--- config.mk ---
export PLATFORM = ihp-sg13g2
export DESIGN_NAME = bitserial_acc_ctrl
export DESIGN_NICKNAME = d
export VERILOG_FILES = /design/src/rtl/bitserial_acc_ctrl_pkg.sv /design/src/rtl/bitserial_acc_ctrl_add.sv /design/src/rtl/bitserial_acc_ctrl.sv
export SDC_FILE = /design/constraint.sdc
export NUM_CORES = 1
export LEC_CHECK = 0
export BUFFER_PORTS_ARGS = -buffer_cell sg13g2_buf_2
export CORE_MARGIN = 35
export CORE_UTILIZATION = 39
export CTS_CLUSTER_SIZE = 8
export DETAILED_ROUTE_END_ITERATION = 10
export PLACE_DENSITY = 0.57
export SLEW_MARGIN = 20
export SYNTH_ARGS = -nofsm -noshare
export SYNTH_HDL_FRONTEND = slang
export SYNTH_SLANG_ARGS = --single-unit
--- constraint.sdc ---
create_clock -name clk -period 4.6 [get_ports clk]
set_input_delay 0.69 -clock clk [delete_from_list [all_inputs] [get_ports clk]]
set_output_delay 0.69 -clock clk [all_outputs]
set_load 0.005 [all_outputs]
--- src/rtl/bitserial_acc_ctrl_pkg.sv ---
// Shared types and sizing for the bit-serial shift-accumulate sequencer.
package bitserial_acc_ctrl_pkg;

  typedef enum logic [1:0] {
    IDLE = 2'd0,
    ACC  = 2'd1,
    DONE = 2'd2
  } state_e;

  localparam int DEF_PSUM_W  = 12;
  localparam int DEF_IN_BITS = 8;

  // One guard bit on top of psum width plus plane growth keeps signed*signed exact.
  function automatic int calc_acc_w(input int psum_w, input int in_bits);
    return psum_w + in_bits + 1;
  endfunction

endpackage

--- src/rtl/bitserial_acc_ctrl_add.sv ---
// Generic W-bit adder with carry-in; sus selects signed extension of the carry-out bit.
module add #(
  parameter int W = 8
) (
  input  logic [W-1:0] a,
  input  logic [W-1:0] b,
  input  logic         cin,
  input  logic         sus,
  output logic [W:0]   sum
);

  logic [W:0] ax, bx;

  assign ax  = {sus & a[W-1], a};
  assign bx  = {sus & b[W-1], b};
  assign sum = ax + bx + {{W{1'b0}}, cin};

endmodule

--- src/rtl/bitserial_acc_ctrl.sv ---
// Bit-serial MAC sequencer: shift-accumulates one partial sum per activation plane, MSB first.
module bitserial_acc_ctrl
  import bitserial_acc_ctrl_pkg::*;
#(
  parameter int PSUM_W  = DEF_PSUM_W,
  parameter int IN_BITS = DEF_IN_BITS,
  parameter int ACC_W   = calc_acc_w(PSUM_W, IN_BITS)
) (
  input  logic              clk,
  input  logic              rst,
  input  logic              start,
  input  logic              in_signed,
  input  logic              psum_signed,
  output logic              busy,
  input  logic              psum_valid,
  output logic              psum_ready,
  input  logic [PSUM_W-1:0] psum,
  output logic              out_valid,
  input  logic              out_ready,
  output logic [ACC_W-1:0]  out_data
);

  localparam int CNT_W = $clog2(IN_BITS);
  localparam logic [CNT_W-1:0] CNT_TOP = CNT_W'(IN_BITS - 1);

  state_e           state;
  logic [ACC_W-1:0] acc;
  logic [CNT_W-1:0] cnt;
  logic             in_sgn, ps_sgn;

  logic             hs, neg;
  logic [ACC_W-1:0] pe, opa, opb, acc_next;
  logic [ACC_W:0]   sum;

  assign psum_ready = (state == ACC);
  assign hs         = psum_valid & psum_ready;

  assign pe  = {{(ACC_W-PSUM_W){ps_sgn & psum[PSUM_W-1]}}, psum};
  // MSB activation plane carries negative weight in signed mode: subtract as ~pe + 1.
  assign neg = in_sgn & (cnt == CNT_TOP);
  assign opa = {acc[ACC_W-2:0], 1'b0};
  assign opb = neg ? ~pe : pe;

  add #(.W(ACC_W)) u_add (
    .a   (opa),
    .b   (opb),
    .cin (neg),
    .sus (1'b1),
    .sum (sum)
  );

  assign acc_next = sum[ACC_W-1:0];

  always_ff @(posedge clk or posedge rst) begin
    if (rst) begin
      state     <= IDLE;
      acc       <= '0;
      cnt       <= '0;
      in_sgn    <= 1'b0;
      ps_sgn    <= 1'b0;
      busy      <= 1'b0;
      out_valid <= 1'b0;
      out_data  <= '0;
    end else begin
      case (state)
        IDLE: begin
          if (start) begin
            in_sgn <= in_signed;
            ps_sgn <= psum_signed;
            cnt    <= CNT_TOP;
            acc    <= '0;
            busy   <= 1'b1;
            state  <= ACC;
          end
        end
        ACC: begin
          if (hs) begin
            acc <= acc_next;
            cnt <= cnt - 1'b1;
            if (cnt == '0) begin
              out_data  <= acc_next;
              out_valid <= 1'b1;
              state     <= DONE;
            end
          end
        end
        DONE: begin
          if (out_ready) begin
            out_valid <= 1'b0;
            busy      <= 1'b0;
            state     <= IDLE;
          end
        end
        default: begin
          state     <= IDLE;
          busy      <= 1'b0;
          out_valid <= 1'b0;
        end
      endcase
    end
  end

endmodule

--- ihp-sg13g2_excerpts/config.mk ---
# Some lines of ihp-sg13g2/config.mk
# The design's config.mk overrides what is set with ?=.
export DONT_USE_CELLS += \
sg13g2_lgcp_1 \
sg13g2_sighold \
sg13g2_slgcp_1 \
sg13g2_dfrbp_2
export MIN_ROUTING_LAYER    ?= Metal2
export MAX_ROUTING_LAYER    ?= Metal5
--- ihp-sg13g2_excerpts/tech.lef ---
# Some lines of ihp-sg13g2/lef/sg13g2_tech.lef
LAYER Metal1
  TYPE ROUTING ;
  DIRECTION HORIZONTAL ;
  PITCH 0.42 ;
  WIDTH 0.16 ;
END Metal1
LAYER Metal2
  TYPE ROUTING ;
  DIRECTION VERTICAL ;
  PITCH 0.48 ;
  WIDTH 0.20 ;
END Metal2
LAYER Metal3
  TYPE ROUTING ;
  DIRECTION HORIZONTAL ;
  PITCH 0.42 ;
  WIDTH 0.20 ;
END Metal3
LAYER Metal4
  TYPE ROUTING ;
  DIRECTION VERTICAL ;
  PITCH 0.48 ;
  WIDTH 0.20 ;
END Metal4
LAYER Metal5
  TYPE ROUTING ;
  DIRECTION HORIZONTAL ;
  PITCH 0.42 ;
  WIDTH 0.20 ;
END Metal5
# Some lines of ihp-sg13g2/lef/sg13g2_stdcell.lef
SITE CoreSite
  CLASS CORE ;
  SIZE 0.48 BY 3.78 ;
END CoreSite
--- ihp-sg13g2_excerpts/setRC.tcl ---
# Some lines of ihp-sg13g2/setRC.tcl
# kohm/um and pF/um, for estimates until the routed wires are extracted.
set_layer_rc -layer Metal2 -resistance 2.53519E-03 -capacitance 1.69121E-04
set_layer_rc -layer Metal3 -resistance 1.54329E-03 -capacitance 1.82832E-04
set_layer_rc -layer Metal4 -resistance 6.31424E-04 -capacitance 1.66454E-04
set_layer_rc -layer Metal5 -resistance 6.84051E-04 -capacitance 8.57431E-05
set_wire_rc -signal -resistance 2.07259E-03 -capacitance 1.73072E-04
set_wire_rc -clock -resistance 2.48603E-03 -capacitance 1.44812E-04
--- ihp-sg13g2_excerpts/cells.lib ---
/* Parts of the Liberty data used for synthesis and timing (excerpt, values as in the source). It
   holds, for a selection of cell families, the type with the most instances after synthesis (run
   1). It also covers part of the worst setup path after layout (run 1). Some of that path's arcs
   have their delay table, in full. Other cells, attributes and tables are omitted. */
/* ihp-sg13g2/lib/sg13g2_stdcell_typ_1p20V_25C.lib */
library (sg13g2_stdcell_typ_1p20V_25C) {
  delay_model : table_lookup;
  capacitive_load_unit (1,pf);
  leakage_power_unit : "1pW";
  time_unit : "1ns";
  voltage_unit : "1V";
  nom_temperature : 25;
  nom_voltage : 1.2;
  operating_conditions (sg13g2_stdcell_typ_1p20V_25C) {
    process : 1;
    temperature : 25;
    voltage : 1.2;
  }
  lu_table_template (TIMING_DELAY_7x7ds1) {
    variable_1 : input_net_transition;
    variable_2 : total_output_net_capacitance;
  }
  cell (sg13g2_buf_1) {
    area : 7.2576;
    cell_leakage_power : 110.317;
    pin (X) {
      direction : "output";
      function : "A";
      timing () {
        related_pin : "A";
        timing_sense : positive_unate;
        timing_type : combinational;
        cell_fall (TIMING_DELAY_7x7ds1) {
          index_1 ("0.0186, 0.0966, 0.174, 0.3294, 0.6408, 1.263, 2.5074");
          index_2 ("0.001, 0.0234, 0.039, 0.0648, 0.108, 0.18, 0.3");
          values ( \
            "0.0526983, 0.107891, 0.142774, 0.200168, 0.296146, 0.455843, 0.722237", \
            "0.0854813, 0.142136, 0.177085, 0.234525, 0.330515, 0.491617, 0.756459", \
            "0.105421, 0.163464, 0.198522, 0.256115, 0.352066, 0.511884, 0.778005", \
            "0.132725, 0.194589, 0.229552, 0.287209, 0.383192, 0.54323, 0.809102", \
            "0.16867, 0.237272, 0.27227, 0.32979, 0.425438, 0.585066, 0.851331", \
            "0.212305, 0.292907, 0.329177, 0.387075, 0.482603, 0.641712, 0.908017", \
            "0.262584, 0.362418, 0.402889, 0.463657, 0.559591, 0.719389, 0.985341" \
          );
        }
      }
    }
    pin (A) {
      direction : "input";
      capacitance : 0.00226339;
    }
  }
  cell (sg13g2_dfrbpq_1) {
    area : 48.9888;
    cell_leakage_power : 510.516;
    pin (Q) {
      direction : "output";
      function : "IQ";
    }
    pin (CLK) {
      direction : "input";
      capacitance : 0.00276968;
    }
    pin (D) {
      direction : "input";
      capacitance : 0.00141962;
    }
    pin (RESET_B) {
      direction : "input";
      capacitance : 0.00508666;
    }
    ff (IQ,IQN) {
      clear : "RESET_B'";
      clocked_on : "CLK";
      next_state : "D";
    }
  }
  cell (sg13g2_nand2_1) {
    area : 7.2576;
    cell_leakage_power : 81.2456;
    pin (Y) {
      direction : "output";
      function : "!(A*B)";
    }
    pin (A) {
      direction : "input";
      capacitance : 0.00288593;
    }
    pin (B) {
      direction : "input";
      capacitance : 0.00297812;
    }
  }
  cell (sg13g2_nand3_1) {
    area : 9.072;
    pin (Y) {
      direction : "output";
      function : "!(A*B*C)";
      timing () {
        related_pin : "C";
        timing_sense : negative_unate;
        timing_type : combinational;
        cell_fall (TIMING_DELAY_7x7ds1) {
          index_1 ("0.0186, 0.0966, 0.174, 0.3294, 0.6408, 1.263, 2.5074");
          index_2 ("0.001, 0.0234, 0.039, 0.0648, 0.108, 0.18, 0.3");
          values ( \
            "0.0571511, 0.192513, 0.285443, 0.439264, 0.696317, 1.12471, 1.839", \
            "0.0828929, 0.223763, 0.317191, 0.471129, 0.728545, 1.15743, 1.87152", \
            "0.099889, 0.250183, 0.344842, 0.499122, 0.756678, 1.18554, 1.8998", \
            "0.123249, 0.295429, 0.395541, 0.55316, 0.811579, 1.24064, 1.95658", \
            "0.153729, 0.37037, 0.482429, 0.65214, 0.919915, 1.35218, 2.06685", \
            "0.191117, 0.4857, 0.621321, 0.817591, 1.11162, 1.56554, 2.29138", \
            "0.248953, 0.650458, 0.832689, 1.07665, 1.42319, 1.93123, 2.70611" \
          );
        }
      }
    }
    pin (A) {
      direction : "input";
      capacitance : 0.00287977;
    }
    pin (B) {
      direction : "input";
      capacitance : 0.00300949;
    }
    pin (C) {
      direction : "input";
      capacitance : 0.00297917;
    }
  }
  cell (sg13g2_o21ai_1) {
    area : 9.072;
    cell_leakage_power : 126.64;
    pin (Y) {
      direction : "output";
      function : "!((A1+A2)*B1)";
      timing () {
        related_pin : "A1";
        timing_sense : negative_unate;
        timing_type : combinational;
        cell_fall (TIMING_DELAY_7x7ds1) {
          index_1 ("0.0186, 0.0966, 0.174, 0.3294, 0.6408, 1.263, 2.5074");
          index_2 ("0.001, 0.0234, 0.039, 0.0648, 0.108, 0.18, 0.3");
          values ( \
            "0.0463427, 0.141384, 0.206096, 0.312835, 0.491527, 0.788969, 1.28459", \
            "0.0732122, 0.176555, 0.241735, 0.348663, 0.527427, 0.824863, 1.32033", \
            "0.089886, 0.206298, 0.274053, 0.382101, 0.560917, 0.858647, 1.35448", \
            "0.11147, 0.254549, 0.329951, 0.444608, 0.626838, 0.925009, 1.42063", \
            "0.137592, 0.328458, 0.419869, 0.550991, 0.749079, 1.05726, 1.55546", \
            "0.166737, 0.433131, 0.552685, 0.716619, 0.949946, 1.29328, 1.81636", \
            "0.199399, 0.565233, 0.732938, 0.954609, 1.25187, 1.66783, 2.264" \
          );
        }
      }
    }
    pin (A1) {
      direction : "input";
      capacitance : 0.00337155;
    }
    pin (A2) {
      direction : "input";
      capacitance : 0.0033406;
    }
    pin (B1) {
      direction : "input";
      capacitance : 0.00320963;
    }
  }
  cell (sg13g2_xnor2_1) {
    area : 14.5152;
    cell_leakage_power : 194.767;
    pin (Y) {
      direction : "output";
      function : "!(A^B)";
    }
    pin (A) {
      direction : "input";
      capacitance : 0.00562179;
    }
    pin (B) {
      direction : "input";
      capacitance : 0.00508831;
    }
  }
}
* The excerpt's cells in the synthesized netlist (run 1)
** Cells by type
- nand2_1 :: count 60, total area 435.5 um2
- o21ai_1 :: count 56, total area 508.0 um2
- dfrbpq_1 :: count 50, total area 2449.4 um2
- xnor2_1 :: count 40, total area 580.6 um2
- buf_1 :: count 27, total area 196.0 um2
- nand3_1 :: count 10, total area 90.7 um2
- types not in the excerpt (28) :: count 173, total area 1962.8 um2
- total :: count 416, total area 6223.1 um2

* Worst setup path after layout (run 1), arc by arc
With extracted wires. A load is pins plus wire; the timer also models wire resistance, so a delay can differ from the table's value at that load.
** Start of the path
- Path type :: register to register
- Clock arrival at the launching flip-flop :: 0.2354 ns
** Arc by arc
- dfrbpq_1 :: timing arc CLK to Q, transitions rise to rise, wire delay to the input 0.0000 ns, slew at the input 0.0514 ns, fanout 8, load capacitance 0.0309 pF, arc delay 0.2584 ns, arrival at the output 0.4938 ns
- nand4_1 :: timing arc D to Y, transitions rise to fall, wire delay to the input 0.0002 ns, slew at the input 0.1310 ns, fanout 7, load capacitance 0.0397 pF, arc delay 0.4286 ns, arrival at the output 0.9227 ns
- buf_1 :: timing arc A to X, transitions fall to fall, wire delay to the input 0.0004 ns, slew at the input 0.4504 ns, fanout 8, load capacitance 0.0415 pF, arc delay 0.2511 ns, arrival at the output 1.1742 ns
- buf_1 :: timing arc A to X, transitions fall to fall, wire delay to the input 0.0010 ns, slew at the input 0.1364 ns, fanout 5, load capacitance 0.0225 pF, arc delay 0.1507 ns, arrival at the output 1.3259 ns
- buf_1 :: timing arc A to X, transitions fall to fall, wire delay to the input 0.0003 ns, slew at the input 0.0790 ns, fanout 8, load capacitance 0.0395 pF, arc delay 0.1704 ns, arrival at the output 1.4966 ns
- xnor2_1 :: timing arc B to Y, transitions fall to rise, wire delay to the input 0.0001 ns, slew at the input 0.1274 ns, fanout 3, load capacitance 0.0122 pF, arc delay 0.1561 ns, arrival at the output 1.6528 ns
- nand3_1 :: timing arc C to Y, transitions rise to fall, wire delay to the input 0.0000 ns, slew at the input 0.1439 ns, fanout 4, load capacitance 0.0168 pF, arc delay 0.1963 ns, arrival at the output 1.8492 ns
- nand4_1 :: timing arc B to Y, transitions fall to rise, wire delay to the input 0.0002 ns, slew at the input 0.1756 ns, fanout 1, load capacitance 0.0042 pF, arc delay 0.0902 ns, arrival at the output 1.9396 ns
- a22oi_1 :: timing arc B1 to Y, transitions rise to fall, wire delay to the input 0.0000 ns, slew at the input 0.0658 ns, fanout 1, load capacitance 0.0074 pF, arc delay 0.0834 ns, arrival at the output 2.0230 ns
- nor4_2 :: timing arc B to Y, transitions fall to rise, wire delay to the input 0.0001 ns, slew at the input 0.0778 ns, fanout 4, load capacitance 0.0198 pF, arc delay 0.2389 ns, arrival at the output 2.2620 ns
- nor4_1 :: timing arc D to Y, transitions rise to fall, wire delay to the input 0.0002 ns, slew at the input 0.2196 ns, fanout 1, load capacitance 0.0088 pF, arc delay 0.1059 ns, arrival at the output 2.3680 ns
- nor4_2 :: timing arc B to Y, transitions fall to rise, wire delay to the input 0.0001 ns, slew at the input 0.0724 ns, fanout 3, load capacitance 0.0134 pF, arc delay 0.1983 ns, arrival at the output 2.5665 ns
- and2_1 :: timing arc A to X, transitions rise to rise, wire delay to the input 0.0001 ns, slew at the input 0.1696 ns, fanout 2, load capacitance 0.0087 pF, arc delay 0.1425 ns, arrival at the output 2.7090 ns
- o21ai_1 :: timing arc A1 to Y, transitions rise to fall, wire delay to the input 0.0001 ns, slew at the input 0.0508 ns, fanout 1, load capacitance 0.0045 pF, arc delay 0.0728 ns, arrival at the output 2.7819 ns
** At the end point
- Arrival time :: 2.7819 ns
- Required time :: 4.7193 ns
- Path slack :: 1.9373 ns

==> impl_metrics.py, run 1 <==
metrics = {
    "outcome": {
        "outcome": "completed",
    },
    "sta": {
        "tightest_slew_ns": 0.450,
        "timing.final.crit_share_pct": 57.9,
        "relSlewSlack_pct": 82.0,
        "fmax_ghz": 0.376,
        "drv_fanout": 0,
        "rsz0062_at_grt": "false",
        "finalHoldViolCount": 0,
        "slew_viol_final": 0,
        "fin_worst_skew_ns": 0.0101,
        "tns_ns": 0,
        "finalSetupViolations": 0,
        "finalCriticalPeriod_ns": 2.66,
    },
    "layout": {
        "n_antenna_cell": 0,
        "register_area_sq_mm": 0.00245,
        "final_util_pct": 43.3,
        "design_area_sq_mm": 0.00662,
        "multiInputGateArea_sq_mm": 0.00334,
        "fin_nets": 480,
        "area_growth_pct": 6.30,
        "final_cells": 465,
        "fillers": 964,
        "layout-drive-gt1-share_pct": 12.9,
    },
    "yosys": {
        "post-synth-top-count-cell": "nand2_1",
        "syn-num-nets": 435,
        "syn_area_per_cell_sq_um": 15.0,
        "synth_seq_cells": 50,
        "syn-instance-count": 416,
        "synthTopCellsByArea": "dfrbpq_1 (39%), xnor2_1 (9.3%), o21ai_1 (8.2%), nand2_1 (7.0%), mux2_1 (5.5%)",
        "ys_types": 34,
        "synth_top_area_share_pct": 39.4,
        "yosysWarnings": 1,
        "synth-main-ff-cell": "dfrbpq_1",
        "ys_top_cells_by_count": "nand2_1 (60), o21ai_1 (56), dfrbpq_1 (50), xnor2_1 (40), buf_1 (27)",
        "synth_seq_area_share_pct": 39.4,
        "synth_top_area_cell": "dfrbpq_1",
        "netlist_area_sq_mm": 0.00622,
    },
    "power_and_ir_drop": {
        "vdd_drop_max_mv": 3.50,
        "power_mw": 2.05,
        "leakagePower_nw": 565,
        "power_density_mw_per_mm2": 309,
    },
    "clock_network": {
        "clkLatencyLatePin_ns": 0.24,
        "cts_hold_buf": 0,
        "cts.sinks": 50,
        "cts.htree.levels": 3,
        "cts_buffers": 9,
        "post-cts-setup-buffer-count": 0,
        "clockBufferDepth": 2,
        "cts-root-buf": "buf_4",
        "postCtsResizedCells": 0,
        "cts_tree": "done",
        "clkSlewWorstSetupHoldPaths_ns": 0.05,
    },
    "die": {
        "die_w_um": 196,
        "die_y_um": 196,
        "initial_core_util_pct": 40.8,
        "n_tap_cell": 0,
        "rows": 32,
        "pin_count": 43,
        "core_sq_mm": 0.0153,
        "die_area_sq_mm": 0.0385,
    },
    "routing": {
        "wl_per_cell_um": 26.0,
        "avgViaCountPerCell": 6.38,
        "wl_um": 12100,
        "dr_wl_metal3_um": 5330,
        "ant_nets": 0,
        "routedLengthmetal2_um": 6540,
        "route.metal4.wl_um": 232,
        "firstDrtPassIters": 4,
        "drt_iter0_markers": 137,
        "route.detailed.drc": 0,
        "via_count": 2965,
    },
    "worst_setup_path": {
        "cp-start-kind": "register",
        "cp.arrival_ns": 2.78,
        "ff2ff_setup_slack_ns": 1.94,
        "end_kind": "register",
        "cp_max_fo": 8,
        "required_ns": 4.72,
        "crit_type": "reg2reg",
    },
    "grt": {
        "overflow": 0,
        "grt_pass1_wl_um": 18500,
        "grt_max_degree": 9,
        "grt_pass1_vias": 2868,
        "antenna_found_initial": 0,
        "grt_util_all_layers_pct": 4.07,
    },
    "flow_run": {
        "max_cap_viol_count": 0,
    },
    "placed_design": {
        "placed_area_sq_mm": 0.00645,
        "port_buffers": 42,
        "dp_cells": 450,
        "gp_congestion": 0.474,
        "hpwlAfterDp_um": 9700,
    },
    "min_path": {
        "hp-class": "reg2reg",
    },
}
## logic make-up (layout without fill, tap and decap cells)
family                 Yosys count  count (layout)  synth area share [%]
buffers and inverters           50              99                  6.94
multiplexers                    19              19                  5.54
XOR/XNOR                        49              49                  11.4
AO/OA/AOI/OAI                   90              90                  14.0
AND/OR/NAND/NOR                158             158                  22.7
flip-flops                      50              50                  39.4
## power breakdown
group / internal (mW) / switching [mW]
sequential: 0.855 / 0.103
clock: 0.0763 / 0.105
combinational: 0.407 / 0.499
total: 1.34 / 0.707
## cells in the final DEF (no fill, tap or decap), types with 2 or more instances in the layout
master     n
buf_1     28
nand3_1   10
nand2_1   60
xnor2_1   40
a21oi_1   16
nand4_1   10
nor3_2     3
and4_1     3
nor3_1     8
a22oi_1    9
nor2b_1    6
buf_2     42
a21o_1     5
inv_1     20
nand2b_1   8
nor4_2     2
a21oi_2    2
xor2_1     9
o21ai_1   56
or3_1      3
mux2_1    19
and2_1    16
dfrbpq_1  50
buf_4      9
or2_1      2
nor2_1    19
a221oi_1   2
nor4_1     3
## critical path: stages (launching register included)
cell and delay, ns:
dfrbpq_1 0.26, nand4_1 0.43, buf_1 0.25, buf_1 0.15
buf_1 0.17, xnor2_1 0.16, nand3_1 0.20, nand4_1 0.09
a22oi_1 0.08, nor4_2 0.24, nor4_1 0.11, nor4_2 0.20
and2_1 0.14, o21ai_1 0.07
## area by class of cell
cell class              count  area share (%)
inverters                  14            1.15
flip-flops and latches     50            37.0
repair buffers             70            8.83
clock buffers               9            1.97
multi-input cells         316            50.5
clock inverters             6           0.494
## per-stage QoR
step	hold slack [ns]	worst slack, ns
finish	0.284	1.94
global route	0.304	1.78
CTS	0.289	2.02
detailed placement	0.275	2.04
global placement	0.271	2.13
floorplan	0.270	2.35
## final timing paths
| kind | end | cells past startpoint | start |
|---|---|---|---|
| setup / recovery | out_data[13]$_DFFE_PP0P_ | 13 | cnt[0]$_DFFE_PP0P_ |
| hold / removal | out_data[20]$_DFFE_PP0P_ | 2 | out_data[20]$_DFFE_PP0P_ |
| setup reg to reg | out_data[13]$_DFFE_PP0P_ | 13 | cnt[0]$_DFFE_PP0P_ |
| hold reg to reg | out_data[20]$_DFFE_PP0P_ | 2 | out_data[20]$_DFFE_PP0P_ |
| max in group asynchronous | out_data[0]$_DFFE_PP0P_ | 6 | rst |
| min in group asynchronous | busy$_DFFE_PP0P_ | 2 | rst |
## layer usage
metal   up-vias  share of wire (%)  GRT usage (%)
Metal1     1535                  -              -
Metal2     1363                 54           10.0
Metal3       67                 44           6.61
Metal4        0                1.9              0
Metal5        -                  0              0
## sequential cells by signal, indices dropped and copies added, names as in the netlist
signal / flops
state: 2
out_data: 21
in_sgn: 1
out_valid: 1
busy: 1
acc: 20
ps_sgn: 1
cnt: 3
No activity file was read; power rests on OpenSTA's default activity.
==> run 2, diff against run 1 <==
Clock period 4.6 ns to 2.8 ns, I/O delays scaled along.
==> impl_metrics.py, run 2 (synthesis gave the netlist of run 1 again) <==
metrics = {
    "placed_design": {
        "hpwlAfterDp_um": 9590,
        "gp_congestion": 0.476,
        "port_buffers": 42,
    },
    "routing": {
        "route.detailed.drc": 0,
        "avgViaCountPerCell": 6.26,
        "wl_per_cell_um": 25.7,
        "drt_iter0_markers": 164,
        "via_count": 2909,
        "ant_nets": 0,
        "wl_um": 11900,
        "firstDrtPassIters": 4,
    },
    "power_and_ir_drop": {
        "leakagePower_nw": 566,
        "vdd_drop_max_mv": 6.27,
        "power_density_mw_per_mm2": 506,
    },
    "clock_network": {
        "cts_hold_buf": 0,
        "cts.sinks": 50,
        "clkSlewWorstSetupHoldPaths_ns": 0.05,
        "postCtsResizedCells": 0,
        "clkLatencyLatePin_ns": 0.23,
        "cts_tree": "done",
        "clockBufferDepth": 2,
        "cts.htree.levels": 3,
        "post-cts-setup-buffer-count": 0,
        "cts-root-buf": "buf_4",
        "cts_buffers": 9,
    },
    "sta": {
        "fin_worst_skew_ns": 0.00263,
        "slew_viol_final": 0,
        "finalCriticalPeriod_ns": 2.47,
        "finalHoldViolCount": 0,
        "tightest_slew_ns": 0.395,
        "rsz0062_at_grt": "false",
        "tns_ns": 0,
        "relSlewSlack_pct": 84.3,
        "holdWs_ns": 0.284,
        "finalSetupViolations": 0,
        "fmax_ghz": 0.404,
        "drv_fanout": 0,
        "timing.final.crit_share_pct": 88.3,
    },
    "layout": {
        "n_antenna_cell": 0,
        "layout.cells.most_common": "nand2_1",
        "layout_common_cells": "nand2_1 (60), o21ai_1 (56), dfrbpq_1 (50), buf_2 (44), xnor2_1 (40)",
        "fillers": 968,
        "top_regs": "out_data: 21 flops, acc: 20 flops, cnt: 3 flops",
        "fin_nets": 480,
        "largest_reg_flops": 21,
        "layout-drive-gt1-share_pct": 13.3,
        "area_growth_pct": 6.36,
        "largest-register": "out_data",
        "final_util_pct": 43.3,
    },
    "die": {
        "die_y_um": 196,
        "n_tap_cell": 0,
        "die_area_sq_mm": 0.0385,
        "core_sq_mm": 0.0153,
        "initial_core_util_pct": 40.8,
        "die_w_um": 196,
        "pin_count": 43,
        "rows": 32,
    },
    "grt": {
        "grt_max_degree": 9,
        "grt_pass1_wl_um": 18300,
        "globalRoutemetal2Util_pct": 10.3,
        "use_metal4_pct": 0,
        "antenna_found_initial": 0,
        "grt_util_all_layers_pct": 4.05,
        "overflow": 0,
        "grtUsagemetal3_pct": 6.31,
        "grt.busiest_layer": "Metal2",
        "grt_pass1_vias": 2822,
    },
    "flow_run": {
        "max_cap_viol_count": 0,
    },
    "worst_setup_path": {
        "cp.arrival_ns": 2.59,
        "required_ns": 2.92,
        "cp-start-kind": "register",
        "end_kind": "register",
        "cp_max_fo": 8,
        "cp_slowest_cell": "nand4_1",
        "crit_type": "reg2reg",
        "cp_cell_sequence": "nand4_1 -> buf_1 -> buf_1 -> xnor2_1 -> nand3_1 -> nand4_1 -> a22oi_1 -> nor4_2 -> nor4_1 -> nor4_2 -> and2_1 -> o21ai_1",
        "cpPeakStageDelay_ns": 0.39,
    },
    "outcome": {
        "outcome": "completed",
    },
    "min_path": {
        "hp-class": "reg2reg",
    },
}
run 2: power breakdown:
group | switching [mW] | internal, mW
Combinational | 0.808 | 0.672
Clock | 0.165 | 0.125
Sequential | 0.177 | 1.40
Total | 1.15 | 2.20
run 2: path summary, 6_finish.rpt:
path	startpoint	endpoint	slack (ns)	depth (start not counted)
min	out_data[10]$_DFFE_PP0P_	out_data[10]$_DFFE_PP0P_	0.28	2
max reg2reg	cnt[0]$_DFFE_PP0P_	acc[13]$_DFFE_PP0P_	0.33	12
min reg2reg	out_data[10]$_DFFE_PP0P_	out_data[10]$_DFFE_PP0P_	0.28	2
max in group asynchronous	rst	cnt[0]$_DFFE_PP0P_	1.77	4
max	cnt[0]$_DFFE_PP0P_	acc[13]$_DFFE_PP0P_	0.33	12
min in group asynchronous	rst	acc[15]$_DFFE_PP0P_	0.55	2
run 2: cell type report:
cell class | count | area, sq um | area share (%)
clock buffers | 9 | 131 | 1.97
clock inverters | 6 | 32.7 | 0.493
inverters | 14 | 76.2 | 1.15
multi-input cells | 316 | 3340 | 50.5
flip-flops and latches | 50 | 2450 | 37.0
repair buffers | 70 | 588 | 8.88
run 2: critical path, delay by kind of cell, from the launching register on:
kind / cells / cell delay [ns]
xor+xnor: 1 / 0.16
flops: 1 / 0.26
simple gates: 7 / 1.38
buf+inv: 2 / 0.42
compound gates: 2 / 0.15
run 2: routing by layer:
| metal | vias up | routed length, um |
|---|---|---|
| Metal1 | 1542 | - |
| Metal2 | 1289 | 6550 |
| Metal3 | 72 | 5070 |
| Metal4 | 6 | 298 |
| Metal5 | - | 27 |
run 2: stage by stage:
stage	total power, mW	setup slack [ns]	area, sq um	cells
2_1_floorplan	2.77	0.823	6220	416
3_3_place_gp	3.06	0.471	6460	450
3_5_place_dp	3.10	0.347	6460	450
4_1_cts	3.40	0.341	6620	465
5_1_grt	3.59	0.155	6620	465
6_report	3.35	0.327	6620	465
==> run 3, diff against run 2 <==
Settings changed: ABC_AREA from default to 1, CORE_ASPECT_RATIO from default to 1.5, CORE_MARGIN 35 to default, PLACE_DENSITY 0.57 to 0.58.
==> impl_metrics.py, run 3 <==
metrics = {
    "sta": {
        "relSlewSlack_pct": 88.9,
        "rsz0062_at_grt": "false",
        "timing.final.crit_share_pct": 81.4,
        "finalHoldViolCount": 0,
        "tns_ns": 0,
        "fmax_ghz": 0.439,
        "tightest_slew_ns": 0.279,
        "holdWs_ns": 0.296,
        "drv_fanout": 0,
        "slew_viol_final": 0,
        "finalCriticalPeriod_ns": 2.28,
        "fin_worst_skew_ns": 0.00671,
        "finalSetupViolations": 0,
    },
    "clock_network": {
        "postCtsResizedCells": 0,
        "clkLatencyLatePin_ns": 0.24,
        "cts_buffers": 9,
        "cts_tree": "done",
        "cts_hold_buf": 0,
        "clkSlewWorstSetupHoldPaths_ns": 0.05,
        "clockBufferDepth": 2,
        "post-cts-setup-buffer-count": 0,
        "cts.sinks": 50,
        "cts.htree.levels": 3,
        "cts-root-buf": "buf_4",
    },
    "grt": {
        "use_metal4_pct": 0,
        "grt.busiest_layer": "Metal2",
        "grt_pass1_vias": 2412,
        "antenna_found_initial": 0,
        "overflow": 0,
        "grtUsagemetal3_pct": 8.95,
        "grt_pass1_wl_um": 15000,
        "grt_util_all_layers_pct": 6.04,
        "globalRoutemetal2Util_pct": 15.8,
        "grt_max_degree": 9,
    },
    "yosys": {
        "synth_top_area_share_pct": 47.4,
        "synth_top_area_cell": "dfrbpq_1",
        "post-synth-top-count-cell": "nand2_1",
        "synth_seq_area_share_pct": 47.4,
        "synth-main-ff-cell": "dfrbpq_1",
        "ys_types": 26,
        "ys_top_cells_by_count": "nand2_1 (67), dfrbpq_1 (50), inv_1 (42), nor2_1 (30), o21ai_1 (27)",
        "syn-num-nets": 361,
        "syn-instance-count": 342,
        "synthTopCellsByArea": "dfrbpq_1 (47%), nand2_1 (9.4%), xor2_1 (5.9%), mux2_1 (4.9%), xnor2_1 (4.8%)",
        "syn_area_per_cell_sq_um": 15.1,
        "yosysWarnings": 1,
        "synth_seq_cells": 50,
        "netlist_area_sq_mm": 0.00517,
    },
    "power_and_ir_drop": {
        "vdd_drop_max_mv": 7.59,
        "leakagePower_nw": 455,
        "power_mw": 3.31,
        "power_density_mw_per_mm2": 574,
    },
    "worst_setup_path": {
        "startpoint": "cnt[0]$_DFFE_PP0P_",
        "required_ns": 2.93,
        "cpLargestDelayFamily": "simple AND/OR/NAND/NOR gates",
        "cp_slowest_cell": "dfrbpq_1",
        "end_kind": "register",
        "ff2ff_setup_slack_ns": 0.52,
        "cp.arrival_ns": 2.41,
        "r2r_start": "cnt[0]$_DFFE_PP0P_",
        "timing.rr.end": "acc[19]$_DFFE_PP0P_",
        "cpMostUsedCell": "nand2_2",
        "cpPeakStageDelay_ns": 0.22,
        "cp_max_fo": 8,
        "reg2reg_depth": 27,
        "cp-start-kind": "register",
        "crit_type": "reg2reg",
        "critPathBufInv": 0,
    },
    "layout": {
        "top_regs": "out_data: 21 flops, acc: 20 flops, cnt: 3 flops",
        "layout_common_cells": "nand2_1 (67), dfrbpq_1 (50), inv_1 (48), buf_2 (43), nor2_1 (30)",
        "fin_nets": 425,
        "design_area_sq_mm": 0.00578,
        "n_antenna_cell": 0,
        "area_growth_pct": 11.8,
        "layout.cells.most_common": "nand2_1",
        "largest_reg_flops": 21,
        "layout-drive-gt1-share_pct": 16.3,
        "final_util_pct": 45.4,
        "largest-register": "out_data",
    },
    "flow_run": {
        "max_cap_viol_count": 0,
    },
    "min_path": {
        "min-delay-start": "out_valid$_DFFE_PP0P_",
        "hold_end": "out_valid$_DFFE_PP0P_",
        "min_path_cells": 2,
        "hp-class": "reg2reg",
    },
    "die": {
        "pin_count": 43,
        "core_sq_mm": 0.0127,
        "die_area_sq_mm": 0.0227,
        "die_y_um": 176,
        "initial_core_util_pct": 40.6,
        "die_w_um": 129,
        "n_tap_cell": 0,
        "rows": 36,
    },
    "routing": {
        "firstDrtPassIters": 4,
        "avgViaCountPerCell": 5.54,
        "wl_per_cell_um": 22.1,
        "wl_um": 9070,
        "route.detailed.drc": 0,
        "ant_nets": 0,
        "via_count": 2273,
        "drt_iter0_markers": 73,
    },
    "placed_design": {
        "hpwlAfterDp_um": 7100,
        "gp_congestion": 0.492,
        "port_buffers": 42,
        "placed_area_sq_mm": 0.00561,
    },
    "outcome": {
        "outcome": "completed",
    },
}
-- run 3: cell types whose count changed in the layout (fill, tap and decap cells not counted), sizes merged, moves of 15 or more --
| cell | delta |
|---|---|
| inv | +29 |
| nand2 | +18 |
| and2 | -15 |
| o21ai | -29 |
| xnor2 | -23 |
-- run 3: worst max-delay path by stage --
stage / slack (ns) / to / depth (start not counted)
final: 0.52 / acc[19]$_DFFE_PP0P_ / 27
after detailed placement: 0.52 / acc[19]$_DFFE_PP0P_ / 27
after global placement: 0.58 / acc[19]$_DFFE_PP0P_ / 27
after floorplan: 0.84 / acc[19]$_DFFE_PP0P_ / 25
after global routing: 0.32 / acc[19]$_DFFE_PP0P_ / 27
after CTS: 0.52 / acc[19]$_DFFE_PP0P_ / 27
-- run 3: per-stage QoR --
step	worst slack (ns)	std cells
6_report	0.520	410
3_3_place_gp	0.580	395
4_1_cts	0.521	410
3_5_place_dp	0.520	395
2_1_floorplan	0.844	342
5_1_grt	0.320	410
-- run 3: cell type report --
class	instances	area [sq um]
multi-input cells	243	2420
repair buffers	59	506
inverters	43	236
flip-flops and latches	50	2450
clock inverters	6	32.7
fillers	806	6960
clock buffers	9	131
-- run 3: kinds of logic (layout without fill, tap and decap cells) --
logic type	count (synthesis)	count (layout)	share of synthesized area, %
xor+xnor	38	38	10.7
compound gates	46	46	8.39
flops	50	50	47.4
buf+inv	49	117	5.72
simple gates	145	145	22.9
mux	14	14	4.92
-- run 3: power by group --
part / internal, mW / switching, mW / total, mW
logic: 0.626 / 0.842 / 1.47
clock network: 0.125 / 0.163 / 0.288
registers: 1.44 / 0.116 / 1.56
total: 2.19 / 1.12 / 3.31
-- run 3: tightest hold or removal path, stage by stage, from the launching register on --
cell	delay, ns
dfrbpq_1	0.18
inv_1	0.03
a22oi_1	0.05
-- run 3: metal layers --
metal	wire, um	part of all wire [%]
Metal5	0	0
Metal4	119	1.3
Metal3	3820	42
Metal2	5130	57
